File: src/rtl/mips_pkg.sv
// Shared fetch-path types: word width, PC increment, fetch-state encoding and
// the prefetch queue entry.
package mips_pkg;

   localparam int unsigned WORD_W = 32;
   localparam logic [WORD_W-1:0] PC_INC = 32'd4;

   typedef enum logic [1:0] {
      FS_IDLE    = 2'd0,
      FS_REQ     = 2'd1,
      FS_DISCARD = 2'd2,
      FS_ERR     = 2'd3
   } fetch_state_e;

   typedef struct packed {
      logic [WORD_W-1:0] instr;
      logic [WORD_W-1:0] pcplus4;
   } ifq_entry_t;

   // Fetch addresses are always word aligned; the low two bits are dropped.
   function automatic logic [WORD_W-1:0] word_align(input logic [WORD_W-1:0] addr);
      return {addr[WORD_W-1:2], 2'b00};
   endfunction

endpackage

File: src/rtl/fetch_fifo.sv
// DEPTH-entry circular buffer holding fetched {instr, pcplus4} pairs.
// Flush (and reset) empties the buffer and rewinds both pointers.
module fetch_fifo
   import mips_pkg::*;
#(
   parameter  int unsigned DEPTH = 4,
   localparam int unsigned PTR_W = (DEPTH > 1) ? $clog2(DEPTH) : 1,
   localparam int unsigned CNT_W = $clog2(DEPTH) + 1
) (
   input  logic             clk,
   input  logic             rst,
   input  logic             push,
   input  logic             pop,
   input  logic             flush,
   input  ifq_entry_t       push_data,
   output ifq_entry_t       head,
   output logic [CNT_W-1:0] count
);

   ifq_entry_t       mem [DEPTH];
   logic [PTR_W-1:0] rd_ptr;
   logic [PTR_W-1:0] wr_ptr;

   // Pointers wrap naturally because DEPTH is a power of two.
   always_ff @(posedge clk) begin
      if (rst || flush) begin
         rd_ptr <= '0;
         wr_ptr <= '0;
         count  <= '0;
      end else begin
         if (push) wr_ptr <= wr_ptr + PTR_W'(1);
         if (pop)  rd_ptr <= rd_ptr + PTR_W'(1);
         count <= count + CNT_W'(push) - CNT_W'(pop);
      end
   end

   always_ff @(posedge clk) begin
      if (push && !flush && !rst) mem[wr_ptr] <= push_data;
   end

   assign head = mem[rd_ptr];

endmodule

File: src/rtl/instr_fetch_queue.sv
// Instruction fetch unit with a small prefetch queue, redirect/discard handling
// and imem timeout detection. Define IFQ_STATS_EN to add stall/flush counters.
module instr_fetch_queue
   import mips_pkg::*;
#(
   parameter int unsigned DEPTH    = 4,
   parameter int unsigned WAIT_MAX = 15
) (
   input  logic              clk,
   input  logic              rst,
   input  logic [WORD_W-1:0] start_pc,
   output logic              imem_req,
   output logic [WORD_W-1:0] imem_addr,
   input  logic              imem_ack,
   input  logic [WORD_W-1:0] imem_rdata,
   input  logic              redirect,
   input  logic [WORD_W-1:0] redirect_pc,
   input  logic              id_ready,
   output logic              id_valid,
   output logic [WORD_W-1:0] id_instr,
   output logic [WORD_W-1:0] id_pcplus4,
   output logic              fetch_err
`ifdef IFQ_STATS_EN
   ,
   output logic [31:0]       stall_cycles,
   output logic [15:0]       flush_count
`endif
);

   localparam int unsigned CNT_W  = $clog2(DEPTH) + 1;
   localparam int unsigned WAIT_W = 4;

   localparam logic [1:0] S_IDLE    = FS_IDLE;
   localparam logic [1:0] S_REQ     = FS_REQ;
   localparam logic [1:0] S_DISCARD = FS_DISCARD;
   localparam logic [1:0] S_ERR     = FS_ERR;

   logic [1:0]        state, state_next;
   logic [WORD_W-1:0] pc, pc_next;
   logic [WORD_W-1:0] disc_addr, disc_addr_next;
   logic [WAIT_W-1:0] wait_cnt, wait_next;
   logic              err_next;
   logic              push, pop, flush;
   ifq_entry_t        push_data;
   ifq_entry_t        head;
   logic [CNT_W-1:0]  count;
   logic              timeout;

   fetch_fifo #(.DEPTH(DEPTH)) u_fifo (
      .clk       (clk),
      .rst       (rst),
      .push      (push),
      .pop       (pop),
      .flush     (flush),
      .push_data (push_data),
      .head      (head),
      .count     (count)
   );

   always_ff @(posedge clk) begin
      if (rst) begin
         state     <= S_IDLE;
         pc        <= word_align(start_pc);
         disc_addr <= '0;
         wait_cnt  <= '0;
         fetch_err <= 1'b0;
      end else begin
         state     <= state_next;
         pc        <= pc_next;
         disc_addr <= disc_addr_next;
         wait_cnt  <= wait_next;
         fetch_err <= err_next;
      end
   end

   assign timeout = !imem_ack && (wait_cnt == WAIT_W'(WAIT_MAX));

   // Next-state, queue control and fetch address update.
   always_comb begin
      state_next        = state;
      pc_next           = pc;
      disc_addr_next    = disc_addr;
      wait_next         = wait_cnt;
      err_next          = fetch_err;
      push              = 1'b0;
      flush             = 1'b0;
      pop               = id_valid && id_ready && !redirect && (state != S_ERR);
      push_data.instr   = imem_rdata;
      push_data.pcplus4 = pc + PC_INC;
      case (state)
         S_IDLE: begin
            wait_next = '0;
            if (redirect) begin
               flush      = 1'b1;
               pc_next    = word_align(redirect_pc);
               state_next = S_REQ;
            end else if (count < CNT_W'(DEPTH)) begin
               state_next = S_REQ;
            end
         end
         S_REQ: begin
            if (imem_ack) begin
               wait_next = '0;
               if (redirect) begin
                  flush   = 1'b1;
                  pc_next = word_align(redirect_pc);
               end else begin
                  push    = 1'b1;
                  pc_next = pc + PC_INC;
                  // Keep issuing only if the slot just filled leaves room.
                  if (!(pop || (count < CNT_W'(DEPTH - 1)))) state_next = S_IDLE;
               end
            end else if (timeout) begin
               flush      = 1'b1;
               err_next   = 1'b1;
               state_next = S_ERR;
            end else begin
               wait_next = wait_cnt + WAIT_W'(1);
               if (redirect) begin
                  flush          = 1'b1;
                  disc_addr_next = pc;
                  pc_next        = word_align(redirect_pc);
                  state_next     = S_DISCARD;
               end
            end
         end
         S_DISCARD: begin
            if (redirect) begin
               flush   = 1'b1;
               pc_next = word_align(redirect_pc);
            end
            if (imem_ack) begin
               wait_next  = '0;
               state_next = S_REQ;
            end else if (timeout) begin
               flush      = 1'b1;
               err_next   = 1'b1;
               state_next = S_ERR;
            end else begin
               wait_next = wait_cnt + WAIT_W'(1);
            end
         end
         default: begin
            pop = 1'b0;
         end
      endcase
   end

   assign imem_req   = (state == S_REQ) || (state == S_DISCARD);
   assign imem_addr  = (state == S_DISCARD) ? disc_addr : pc;
   assign id_valid   = (count != '0);
   assign id_instr   = id_valid ? head.instr   : '0;
   assign id_pcplus4 = id_valid ? head.pcplus4 : '0;

`ifdef IFQ_STATS_EN
   // Saturating observability counters.
   always_ff @(posedge clk) begin
      if (rst) begin
         stall_cycles <= '0;
         flush_count  <= '0;
      end else begin
         if (id_valid && !id_ready && (stall_cycles != '1))
            stall_cycles <= stall_cycles + 32'd1;
         if (redirect && (state != S_ERR) && (flush_count != '1))
            flush_count <= flush_count + 16'd1;
      end
   end
`endif

endmodule

File: config.mk
export PLATFORM = asap7
export DESIGN_NAME = instr_fetch_queue
export DESIGN_NICKNAME = d
export VERILOG_FILES = /design/src/rtl/mips_pkg.sv /design/src/rtl/fetch_fifo.sv /design/src/rtl/instr_fetch_queue.sv
export SDC_FILE = /design/constraint.sdc
export NUM_CORES = 1
export LEC_CHECK = 0
export BUFFER_PORTS_ARGS = -buffer_cell BUFx3_ASAP7_75t_R
export CORE_MARGIN = 2
export CORE_UTILIZATION = 60
export CORNER = BC
export DETAILED_ROUTE_END_ITERATION = 10
export PLACE_DENSITY_LB_ADDON = 0.12
export SYNTH_ARGS = -nofsm -noshare
export SYNTH_HDL_FRONTEND = slang
export SYNTH_SLANG_ARGS = --single-unit
File: constraint.sdc
# times in ps, capacitances in fF
create_clock -name clk -period 308 [get_ports clk]
set_input_delay 30.8 -clock clk [delete_from_list [all_inputs] [get_ports clk]]
set_output_delay 30.8 -clock clk [all_outputs]
set_load 1 [all_outputs]
==> results of run 1 <==
## kinds of logic (layout without fill, tap and decap cells)
family / after synthesis / after routing / share of synthesized area [%]
compound gates: 632 / 632 / 27.1
simple gates: 596 / 596 / 21.9
buf+inv: 348 / 739 / 8.25
flops: 336 / 336 / 40.6
xor+xnor: 29 / 29 / 1.94
fa+ha+maj: 2 / 2 / 0.139
## cells in the mapped netlist (3+ instances only)
master,count
DFFHQNx1,336
AO21x1,256
NAND2x1,215
INVx1,190
OA211x2,175
BUFx2,154
NOR2x1,139
OA21x2,139
AND2x2,137
OR3x1,40
OR2x2,20
XNOR2x2,18
AND3x1,14
AO221x1,13
OR4x1,12
AOI21x1,11
OAI21x1,11
XOR2x2,9
AND4x1,6
AO22x1,6
AOI22x1,4
OA222x2,4
OA22x2,4
AO222x2,3
AO32x1,3
OR4x2,3
## critical path: stages, from the launching register on
cell and delay [ps]:
DFFHQNx3 60, BUFx24 31, OA211x2 49, OA21x2 18, BUFx3 13
## metal layers
metal | track usage, % | vias up | share of wire (%)
M7 | 0 | - | 0.052
M6 | 0 | 2 | 0.017
M5 | 3.37 | 4 | 4.3
M4 | 3.06 | 228 | 11
M3 | 24.4 | 1260 | 50
M2 | 24.8 | 10000 | 35
M1 | - | 7227 | -
## final cells by class
type                            count  area share [%]
Sequential cell                   336            34.4
Clock inverter                      1          0.0256
Tap cell                          146            1.49
Inverter                          191            2.95
Clock buffer                       65            3.50
Multi-Input combinational cell   1259            43.4
Timing Repair Buffer              482            14.2
## path summary, 6_finish.rpt
| path | from | end | slack (ps) | cells after the start |
|---|---|---|---|---|
| min reg2reg | fetch_err$_SDFFE_PP0P_ | fetch_err$_SDFFE_PP0P_ | 37 | 1 |
| max reg2reg | pc[4]$_DFFE_PP_ | pc[22]$_DFFE_PP_ | 22 | 8 |
| max | register | id_pcplus4[9] | -15 | 4 |
| min | start_pc[19] | pc[19]$_DFFE_PP_ | 6 | 4 |
## per-stage QoR
step	instances	total power [mW]	hold slack, ps	cell area (sq um)	utilization (%)
2_1_floorplan	1943	3.00	34.3	241	-
3_3_place_gp	2179	3.18	36.3	257	65.4
3_5_place_dp	2179	3.19	36.9	257	65.4
4_1_cts	2472	4.66	0.161	284	72.1
5_1_grt	2480	4.78	0.957	285	72.3
6_report	2480	4.66	5.76	285	72.3
## power by group
part           internal, mW  switching, mW
combinational         0.689          0.417
clock                 0.806          0.595
sequential             1.98          0.171
total                  3.48           1.18
## registers in the layout, indices dropped and copies added, names as in the netlist, named ones only
register       count
u_fifo.mem       256
disc_addr         32
pc                32
wait_cnt           4
u_fifo.count       3
state              2
u_fifo.rd_ptr      2
u_fifo.wr_ptr      2
fetch_err          1
## what timing repair did
action,CTS,global route
setup endpoints to repair,0,68
setup buffers,0,7
endpoints found under the hold margin,162,1
resized for setup,0,6
hold buffers,227,1
==> impl_results.md, run 1 <==
- Die Wd: 24.1 um
- Die ar.: 579 sq um
- Vias/cell: 7.57
- CP max FO: 92
- Worst-Margin Slew: 154 ps
- Top cells by area, synth: DFFHQNx1, AO21x1, OA211x2
- Detail Route Antenna Nets: 0
- Hold WC Path Type: in2reg
- FF+latch area: 98.0 sq um
- Maxcap violations: 0
- Layout fillers: 1974
- M2 wire length: 2000 um
- Share of cells above drive strength 1: 46.1%
- Final worst slack: -14.8 ps
- CTS buffer count: 40
- Fin crit period: 323 ps
- TritonCTS clock tree: done
- Worst skew pair latency: 74 ps
- Leakage: 202 nW
- Top cell type's share of synthesized area: 40.6%
- PwrDens: 16400 nW/um^2
- Most common cell after layout, fill and taps aside: DFFHQNx1
- Post-Syn Nets: 2045
- Failing checks: setup timing
- Vias in the first global route: 17000
- Global placer's final weighted congestion: 0.583
- CP arrival: 292 ps
- Area Growth Syn to Fin: 18.0%
- Htree depth: 2
- Worst IR Drop VDD: 5.29 mV
- Worst-path clk slew: 11 ps
- Final Cycle Share: 105%
- First-pass GRT wire length: 8820 um
- Multi-input gate area: 124 sq um
- Fmax: 3.10 GHz
- Port Buffers: 195
- Root buffer cell: BUFx4
- Synth async-reset ratio: 0%
- Dominant synthesized flop cell: DFFHQNx1
- Top Ports: 200
- Via Count: 18800
- M3 WL: 2840 um
- Slew HR: 51.9%
- WP data required: 277 ps
- Core area: 394 sq um
- Routed length per instance: 2.30 um
- Drt pass-1 iters: 4
- Most frequent cells in the layout: DFFHQNx1, AO21x1, BUFx2, BUFx3, NAND2x1
- Gate Count Post-Synth: 1943
- Initial Util: 61.3%
- Clk sinks: 336
- Post-synthesis register bit count: 336
- GRT Total Usage: 11.5%
- YS warnings: 1
- Startpoint Class: register
- Outcome: finished, violations left
- Setup_tns: -120 ps
- Final setup viols: 11
- Antenna diodes: 0
- Initial DRC count: 505
- Chip Height: 24.1 um
- Register area share after synthesis: 40.6%
- Mean Syn Cell Area: 0.124 sq um
- CP Capture Type: primary output
- Largest net degree at the start of global routing: 118
- Max-slew violation count: 0
- Worst Path Class, Setup: reg2out
- Synth area leader: DFFHQNx1
- Clk_skew: 4.71 ps
- Final hold violations: 0
- Count of cell types in the netlist: 42
- Dpl hpwl: 3710 um
- Final nets: 2412
- GRT overflow: 0
- Clock Tree Buf Depth: 3
- Routed length on M4: 631 um
- Mapped Area: 241 sq um
- DR DRC count: 0
- Worst slack, placed: 39.0 ps
- Routed wire length: 5720 um
- Cell Rows: 73
- Unrepaired setup endpoints after global routing: true
(Power assumes the default switching activity.)
==> run 2: changes to the inputs <==
--- a/config.mk
+++ b/config.mk
@@ -11,6 +11,7 @@
 export CORNER = BC
 export DETAILED_ROUTE_END_ITERATION = 10
 export PLACE_DENSITY_LB_ADDON = 0.12
+export RECOVER_POWER = 25
 export SYNTH_ARGS = -nofsm -noshare
 export SYNTH_HDL_FRONTEND = slang
 export SYNTH_SLANG_ARGS = --single-unit
==> impl_results.md, run 2 (synthesized netlist as in run 1, its figures left out) <==
- Outcome: finished, violations left
- Failing checks: setup timing
- Die ar.: 579 sq um (unchanged)
- Chip Height: 24.1 um (unchanged)
- Share of cells above drive strength 1: 46.0% (-0.086 points)
- DR DRC count: 0 (unchanged)
- Final Cycle Share: 107% (+1.8 points)
- Fmax: 3.05 GHz (-1.7%)
- GRT overflow: 0 (unchanged)
- Final nets: 2412 (unchanged)
- Via Count: 18700 (-0.30%)
- CP arrival: 298 ps (+6 ps)
- WP data required: 277 ps (about the same)
- Area post-placement: 257 sq um (unchanged)
- Antenna diodes: 0 (unchanged)
- Initial DRC count: 536 (+6.1%)
- PwrDens: 16400 nW/um^2 (+0.14%)
- GRT Total Usage: 11.5% (unchanged)
- CP Capture Type: primary output
- Die Wd: 24.1 um (unchanged)
- Global placer's final weighted congestion: 0.583 (unchanged)
- Clk sinks: 336 (unchanged)
- Hold WC Path Type: in2reg
- Htree depth: 2 (unchanged)
- Initial Util: 61.3% (unchanged)
- Largest net degree at the start of global routing: 118 (unchanged)
- Largest regs: u_fifo.mem (256), disc_addr (32), pc (32)
- Final setup viols: 14 (+3)
- Design Power: 4.66 mW (about the same)
- Slew HR: 39.9% (-12 points)
- Startpoint Class: register
- Core area: 394 sq um (unchanged)
- Final Instance Area: 284 sq um (-0.18%)
- M4 Track Usage GR: 3.06% (unchanged)
- Maxcap violations: 0 (unchanged)
- GRT M2 Usage: 24.8% (unchanged)
- TritonCTS clock tree: done
- Final hold violations: 0 (unchanged)
- Max-slew violation count: 0 (unchanged)
- Most common cell after layout, fill and taps aside: DFFHQNx1
- Worst skew pair latency: 73 ps (about the same)
- Routed wire length: 5720 um (about the same)
- Worst Path Class, Setup: reg2out
- Routed length per instance: 2.30 um (about the same)
- Multi-input gate area: 124 sq um (about the same)
- Worst-Margin Slew: 192 ps (+38.3 ps)
- Detail Route Antenna Nets: 0 (unchanged)
- Drt pass-1 iters: 4 (unchanged)
- Leakage: 201 nW (-0.44%)
- Worst-path clk slew: 11 ps (about the same)
- Layout fillers: 1983 (+0.46%)
- Grt M3 use: 24.4% (unchanged)
- Most flop-heavy register: u_fifo.mem
- GR peak layer: M2
- Worst IR Drop VDD: 5.29 mV (about the same)
- Area Growth Syn to Fin: 17.8%
- First-pass GRT wire length: 8820 um (unchanged)
- Dpl hpwl: 3710 um (unchanged)
- Cell Rows: 73 (unchanged)
- Setup_tns: -206 ps (-86.1 ps)
- Most frequent cells in the layout: DFFHQNx1, AO21x1, BUFx2
- Top Ports: 200 (unchanged)
- FF+latch area: 98.0 sq um (unchanged)
- CTS buffer count: 40 (unchanged)
- Vias in the first global route: 17000 (unchanged)
- Max reg flops: 256 (unchanged)
- Clk_skew: 4.37 ps (-0.333 ps)
- Final worst slack: -20.3 ps (-5.57 ps)
- Clock Tree Buf Depth: 3 (unchanged)
- Port Buffers: 195 (unchanged)
- Vias/cell: 7.54 (-0.30%)
- Unrepaired setup endpoints after global routing: true
- CP max FO: 92 (unchanged)
- Root buffer cell: BUFx4
- Fin crit period: 328 ps (+5.57 ps)
## run 2: cell type report
type                            count  area share, %
Multi-Input combinational cell   1259           43.5
Sequential cell                   336           34.5
Timing Repair Buffer              482           14.1
Clock buffer                       65           3.50
Inverter                          191           2.95
Tap cell                          146           1.50
Clock inverter                      1         0.0256
## run 2: path summary, 6_finish.rpt
path                                from                     endpoint  slack, ps  depth (start not counted)
setup / recovery                register                id_pcplus4[9]        -20                          4
hold / removal              start_pc[19]             pc[19]$_DFFE_PP_          7                          4
setup reg to reg   state[0]$_SDFFE_PP0P_  u_fifo.mem[3][52]$_DFFE_PP_         10                          6
hold reg to reg   fetch_err$_SDFFE_PP0P_       fetch_err$_SDFFE_PP0P_         37                          1
## run 2: layer usage
| layer | vias up | wire length [um] |
|---|---|---|
| M7 | - | 3 |
| M6 | 2 | 1 |
| M5 | 4 | 236 |
| M4 | 208 | 653 |
| M3 | 1285 | 2830 |
| M2 | 9979 | 1990 |
| M1 | 7227 | - |
## run 2: power by group
group	switching, mW	internal, mW
logic	0.417	0.689
registers	0.171	1.98
clock network	0.594	0.806
total	1.18	3.47
## run 2: critical path: stages, from the launching register on
cell and delay [ps]:
DFFHQNx3 60, BUFx24 31, OA211x2 51, OA21x2 18
BUFx3 13
## run 2: repair_timing
action                                  4_1_cts  5_1_grt
endpoints found under the setup margin        0       68
hold endpoints to repair                    162        1
setup buffers                                 0        7
hold buffers                                227        1
resized for setup                             0        6
## run 2: metrics by stage
step / utilization (%) / worst slack [ps] / hold WS, ps / std cells
after floorplan: - / 50.7 / 34.3 / 1943
after global placement: 65.4 / 39.0 / 36.3 / 2179
after detailed placement: 65.4 / 39.0 / 36.9 / 2179
after CTS: 72.1 / 1.79 / 0.161 / 2472
after global routing: 72.2 / -4.54 / 0.957 / 2480
final: 72.2 / -20.3 / 6.67 / 2480
==> run 3: changes to the inputs <==
--- a/config.mk
+++ b/config.mk
@@ -5,6 +5,7 @@
 export SDC_FILE = /design/constraint.sdc
 export NUM_CORES = 1
 export LEC_CHECK = 0
+export ABC_AREA = 1
 export BUFFER_PORTS_ARGS = -buffer_cell BUFx3_ASAP7_75t_R
 export CORE_MARGIN = 2
 export CORE_UTILIZATION = 60
==> impl_results.md, run 3 <==
- Reg2reg path depth: 9 (+3)
- Antenna diodes: 0 (unchanged)
- Fin crit period: 304 ps (-23.9 ps)
- CP max FO: 74 (-20%)
- Detail Route Antenna Nets: 0 (unchanged)
- First-pass GRT wire length: 8540 um (-3.2%)
- Routed wire length: 5420 um (-5.2%)
- Maxcap violations: 0 (unchanged)
- Cell mode on critical path: AO21x1
- Register area share after synthesis: 40.5% (-0.11 points)
- Die Wd: 24.1 um (+0.11%)
- M2 wire length: 2070 um (+3.9%)
- Top cell type's share of synthesized area: 40.5% (-0.11 points)
- Multi-input gate area: 128 sq um (+3.4%)
- Reg2Reg Setup Slack: 4 ps (-6 ps)
- Htree depth: 2 (unchanged)
- Global placer's final weighted congestion: 0.610 (+4.5%)
- Core area: 394 sq um (unchanged)
- Setup_tns: 0 ps (+206 ps)
- WP data required: 277 ps (about the same)
- Die ar.: 580 sq um (+0.22%)
- Simple-gate share of the synthesized area: 17.7% (-4.3 points)
- Post-Syn Nets: 1973 (-3.5%)
- Hold WC Path Type: in2reg
- Startpoint Class: register
- Top Ports: 200 (unchanged)
- Routed length per instance: 2.24 um (-3.0%)
- Count of cell types in the netlist: 35 (-17%)
- Routed length on M4: 597 um (-8.6%)
- Final worst slack: 3.52 ps (+23.9 ps)
- Outcome: complete, no violations
- Final setup viols: 0 (-14)
- Vias in the first global route: 16800 (-1.5%)
- CP arrival: 274 ps (-24 ps)
- Compound-Gate Fraction of Synth Area: 33.3% (+6.2 points)
- Share of cells above drive strength 1: 30.3% (-16 points)
- Worst slack, placed: 40.8 ps (+1.81 ps)
- Worst-path clk slew: 13 ps (+2 ps)
- Layout Cells excl Fill: 2423 (-2.3%)
- Clk_skew: 5.02 ps (+0.648 ps)
- CTS buffer count: 39 (-2.5%)
- Slew HR: 39.5% (-0.45 points)
- YS warnings: 1 (unchanged)
- Drt pass-1 iters: 4 (unchanged)
- Final Instance Area: 282 sq um (-0.84%)
- Worst IR Drop VDD: 6.24 mV (+18%)
- Area post-placement: 255 sq um (-0.84%)
- Crit-path max cell delay: 49 ps (-11 ps)
- Most flop-heavy register: u_fifo.mem
- Final core utilization: 71.6% (-0.60 points)
- Initial Util: 61.4% (+0.16 points)
- Hold EP: pc[31]$_DFFE_PP_
- Final hold violations: 0 (unchanged)
- Largest net degree at the start of global routing: 75 (-36%)
- Unrepaired setup endpoints after global routing: true
- Largest family of logic cells by synthesized area: compound AO/OA/AOI/OAI gates
- GRT overflow: 0 (unchanged)
- Final Cycle Share: 98.9% (-7.7 points)
- Synth cell count leaders: AO21x1, DFFHQNx1, NOR2x1
- Post-synthesis register bit count: 336 (unchanged)
- Largest regs: u_fifo.mem (256), disc_addr (32), pc (32)
- Root buffer cell: BUFx4
- CP Capture Type: primary output
- PwrDens: 18000 nW/um^2 (+9.8%)
- Port Buffers: 195 (unchanged)
- Layout fillers: 2002 (+0.96%)
- Most frequent cells in the layout: AO21x1, DFFHQNx1, NOR2x1
- TritonCTS clock tree: done
- Post-CTS Setup Bufs: 0 (unchanged)
- Dominant synthesized flop cell: DFFHQNx1
- Synth area leader: DFFHQNx1
- Gate Count Post-Synth: 1871 (-3.7%)
- Xor and xnor fraction of the mapped netlist area: 1.66% (-0.28 points)
- Synth async-reset ratio: 0% (unchanged)
- Worst Path Class, Setup: reg2out
- Worst R2R Start: state[1]$_SDFFE_PP0P_
- Chip Height: 24.1 um (+0.11%)
- Dpl hpwl: 3580 um (-3.3%)
- DR DRC count: 0 (unchanged)
- Placed cells: 2106 (-3.4%)
- Reg-to-Reg End: u_fifo.mem[1][49]$_DFFE_PP_
- Final nets: 2360 (-2.2%)
- Top cells by area, synth: DFFHQNx1, AO21x1, NOR2x1
- Clk sinks: 336 (unchanged)
- Mapped Area: 242 sq um (+0.26%)
- Max-slew violation count: 0 (unchanged)
- Mean Syn Cell Area: 0.129 sq um (+4.1%)
- FF+latch area: 98.0 sq um (about the same)
- Worst skew pair latency: 73 ps (about the same)
- Max reg flops: 256 (unchanged)
- Hold Path Cell Cnt: 7 (+3)
- Hold Startpoint: redirect_pc[31]
- Leakage: 175 nW (-13%)
- Crit-path cells: BUFx5 > AO21x1 > AO21x1 > AOI21x1 > BUFx3
- Most frequent cell after synthesis: AO21x1
- Vias/cell: 7.37 (-2.2%)
- Via Count: 17900 (-4.5%)
- GRT Total Usage: 11.0% (-0.51 points)
- Clock Tree Buf Depth: 3 (unchanged)
- Initial DRC count: 427 (-20%)
- M3 WL: 2580 um (-8.8%)
- Worst-Margin Slew: 194 ps (+1.43 ps)
- Most common cell after layout, fill and taps aside: AO21x1
- Share of synthesized cell area in full adder, half adder and majority cells: 0.0844% (-0.055 points)
- Slowest-stage cell, CP: DFFHQNx2
- Cell Rows: 73 (unchanged)
- Fmax: 3.28 GHz (+7.8%)
- Area Growth Syn to Fin: 16.5%
[run 3: critical path: cells and delay by family (launching register included)]
kind,cells,cell delay [ps]
AO/OA/AOI/OAI,3,59
buffers and inverters,2,55
flip-flops,1,49
[run 3: metal layers]
layer / GRT usage (%) / vias to the layer above / part of all wire (%)
M2: 25.1 / 9547 / 38
M4: 3.61 / 162 / 11
M7: 0 / - / 0
M3: 22.2 / 1083 / 48
M6: 0 / 0 / 0
M5: 2.36 / 0 / 3.1
M1: - / 7073 / -
[run 3: cell families (layout without fill, tap and decap cells)]
| logic type | after synthesis | in the layout |
|---|---|---|
| AO/OA/AOI/OAI | 824 | 824 |
| AND/OR/NAND/NOR | 469 | 469 |
| flip-flops | 336 | 336 |
| buffers and inverters | 216 | 622 |
| XOR/XNOR | 25 | 25 |
| adder cells (fa/ha/maj) | 1 | 1 |
[run 3: how the worst max path moves through the flow]
stage                                     start                    endpoint  slack (ps)  depth (start not counted)
after floorplan           state[0]$_SDFFE_PP0P_  u_fifo.count[2]$_SDFF_PP0_          58                          9
after global placement    state[0]$_SDFFE_PP0P_  u_fifo.count[2]$_SDFF_PP0_          48                          9
after detailed placement  state[0]$_SDFFE_PP0P_  u_fifo.count[2]$_SDFF_PP0_          41                          9
after CTS                              register              id_pcplus4[21]         0.9                          5
after global routing                   register                id_instr[28]          -2                          5
final                                  register                id_instr[28]           4                          5
[run 3: timing repair]
item,in CTS,in global routing
hold endpoints to repair,162,1
gates resized for setup,0,5
hold buffers,256,1
endpoints found under the setup margin,0,64
[run 3: through the flow]
step	hold WS (ps)	power [mW]
floorplan	34.3	3.53
global placement	35.1	3.75
detailed placement	36.1	3.77
CTS	0.157	5.07
global route	2.01	5.21
finish	7.20	5.07
[run 3: area by class of cell]
type,count,area share [%]
clock buffer,58,2.93
clock inverter,2,0.0517
inverter,71,1.15
multi-input combinational,1319,45.3
sequential,336,34.7
tap,146,1.51
timing repair buffer,491,14.3
[run 3: where the power goes]
part	internal, mW	switching [mW]	total (mW)
sequential	2.11	0.202	2.31
combinational	0.836	0.701	1.54
clock	0.655	0.572	1.23
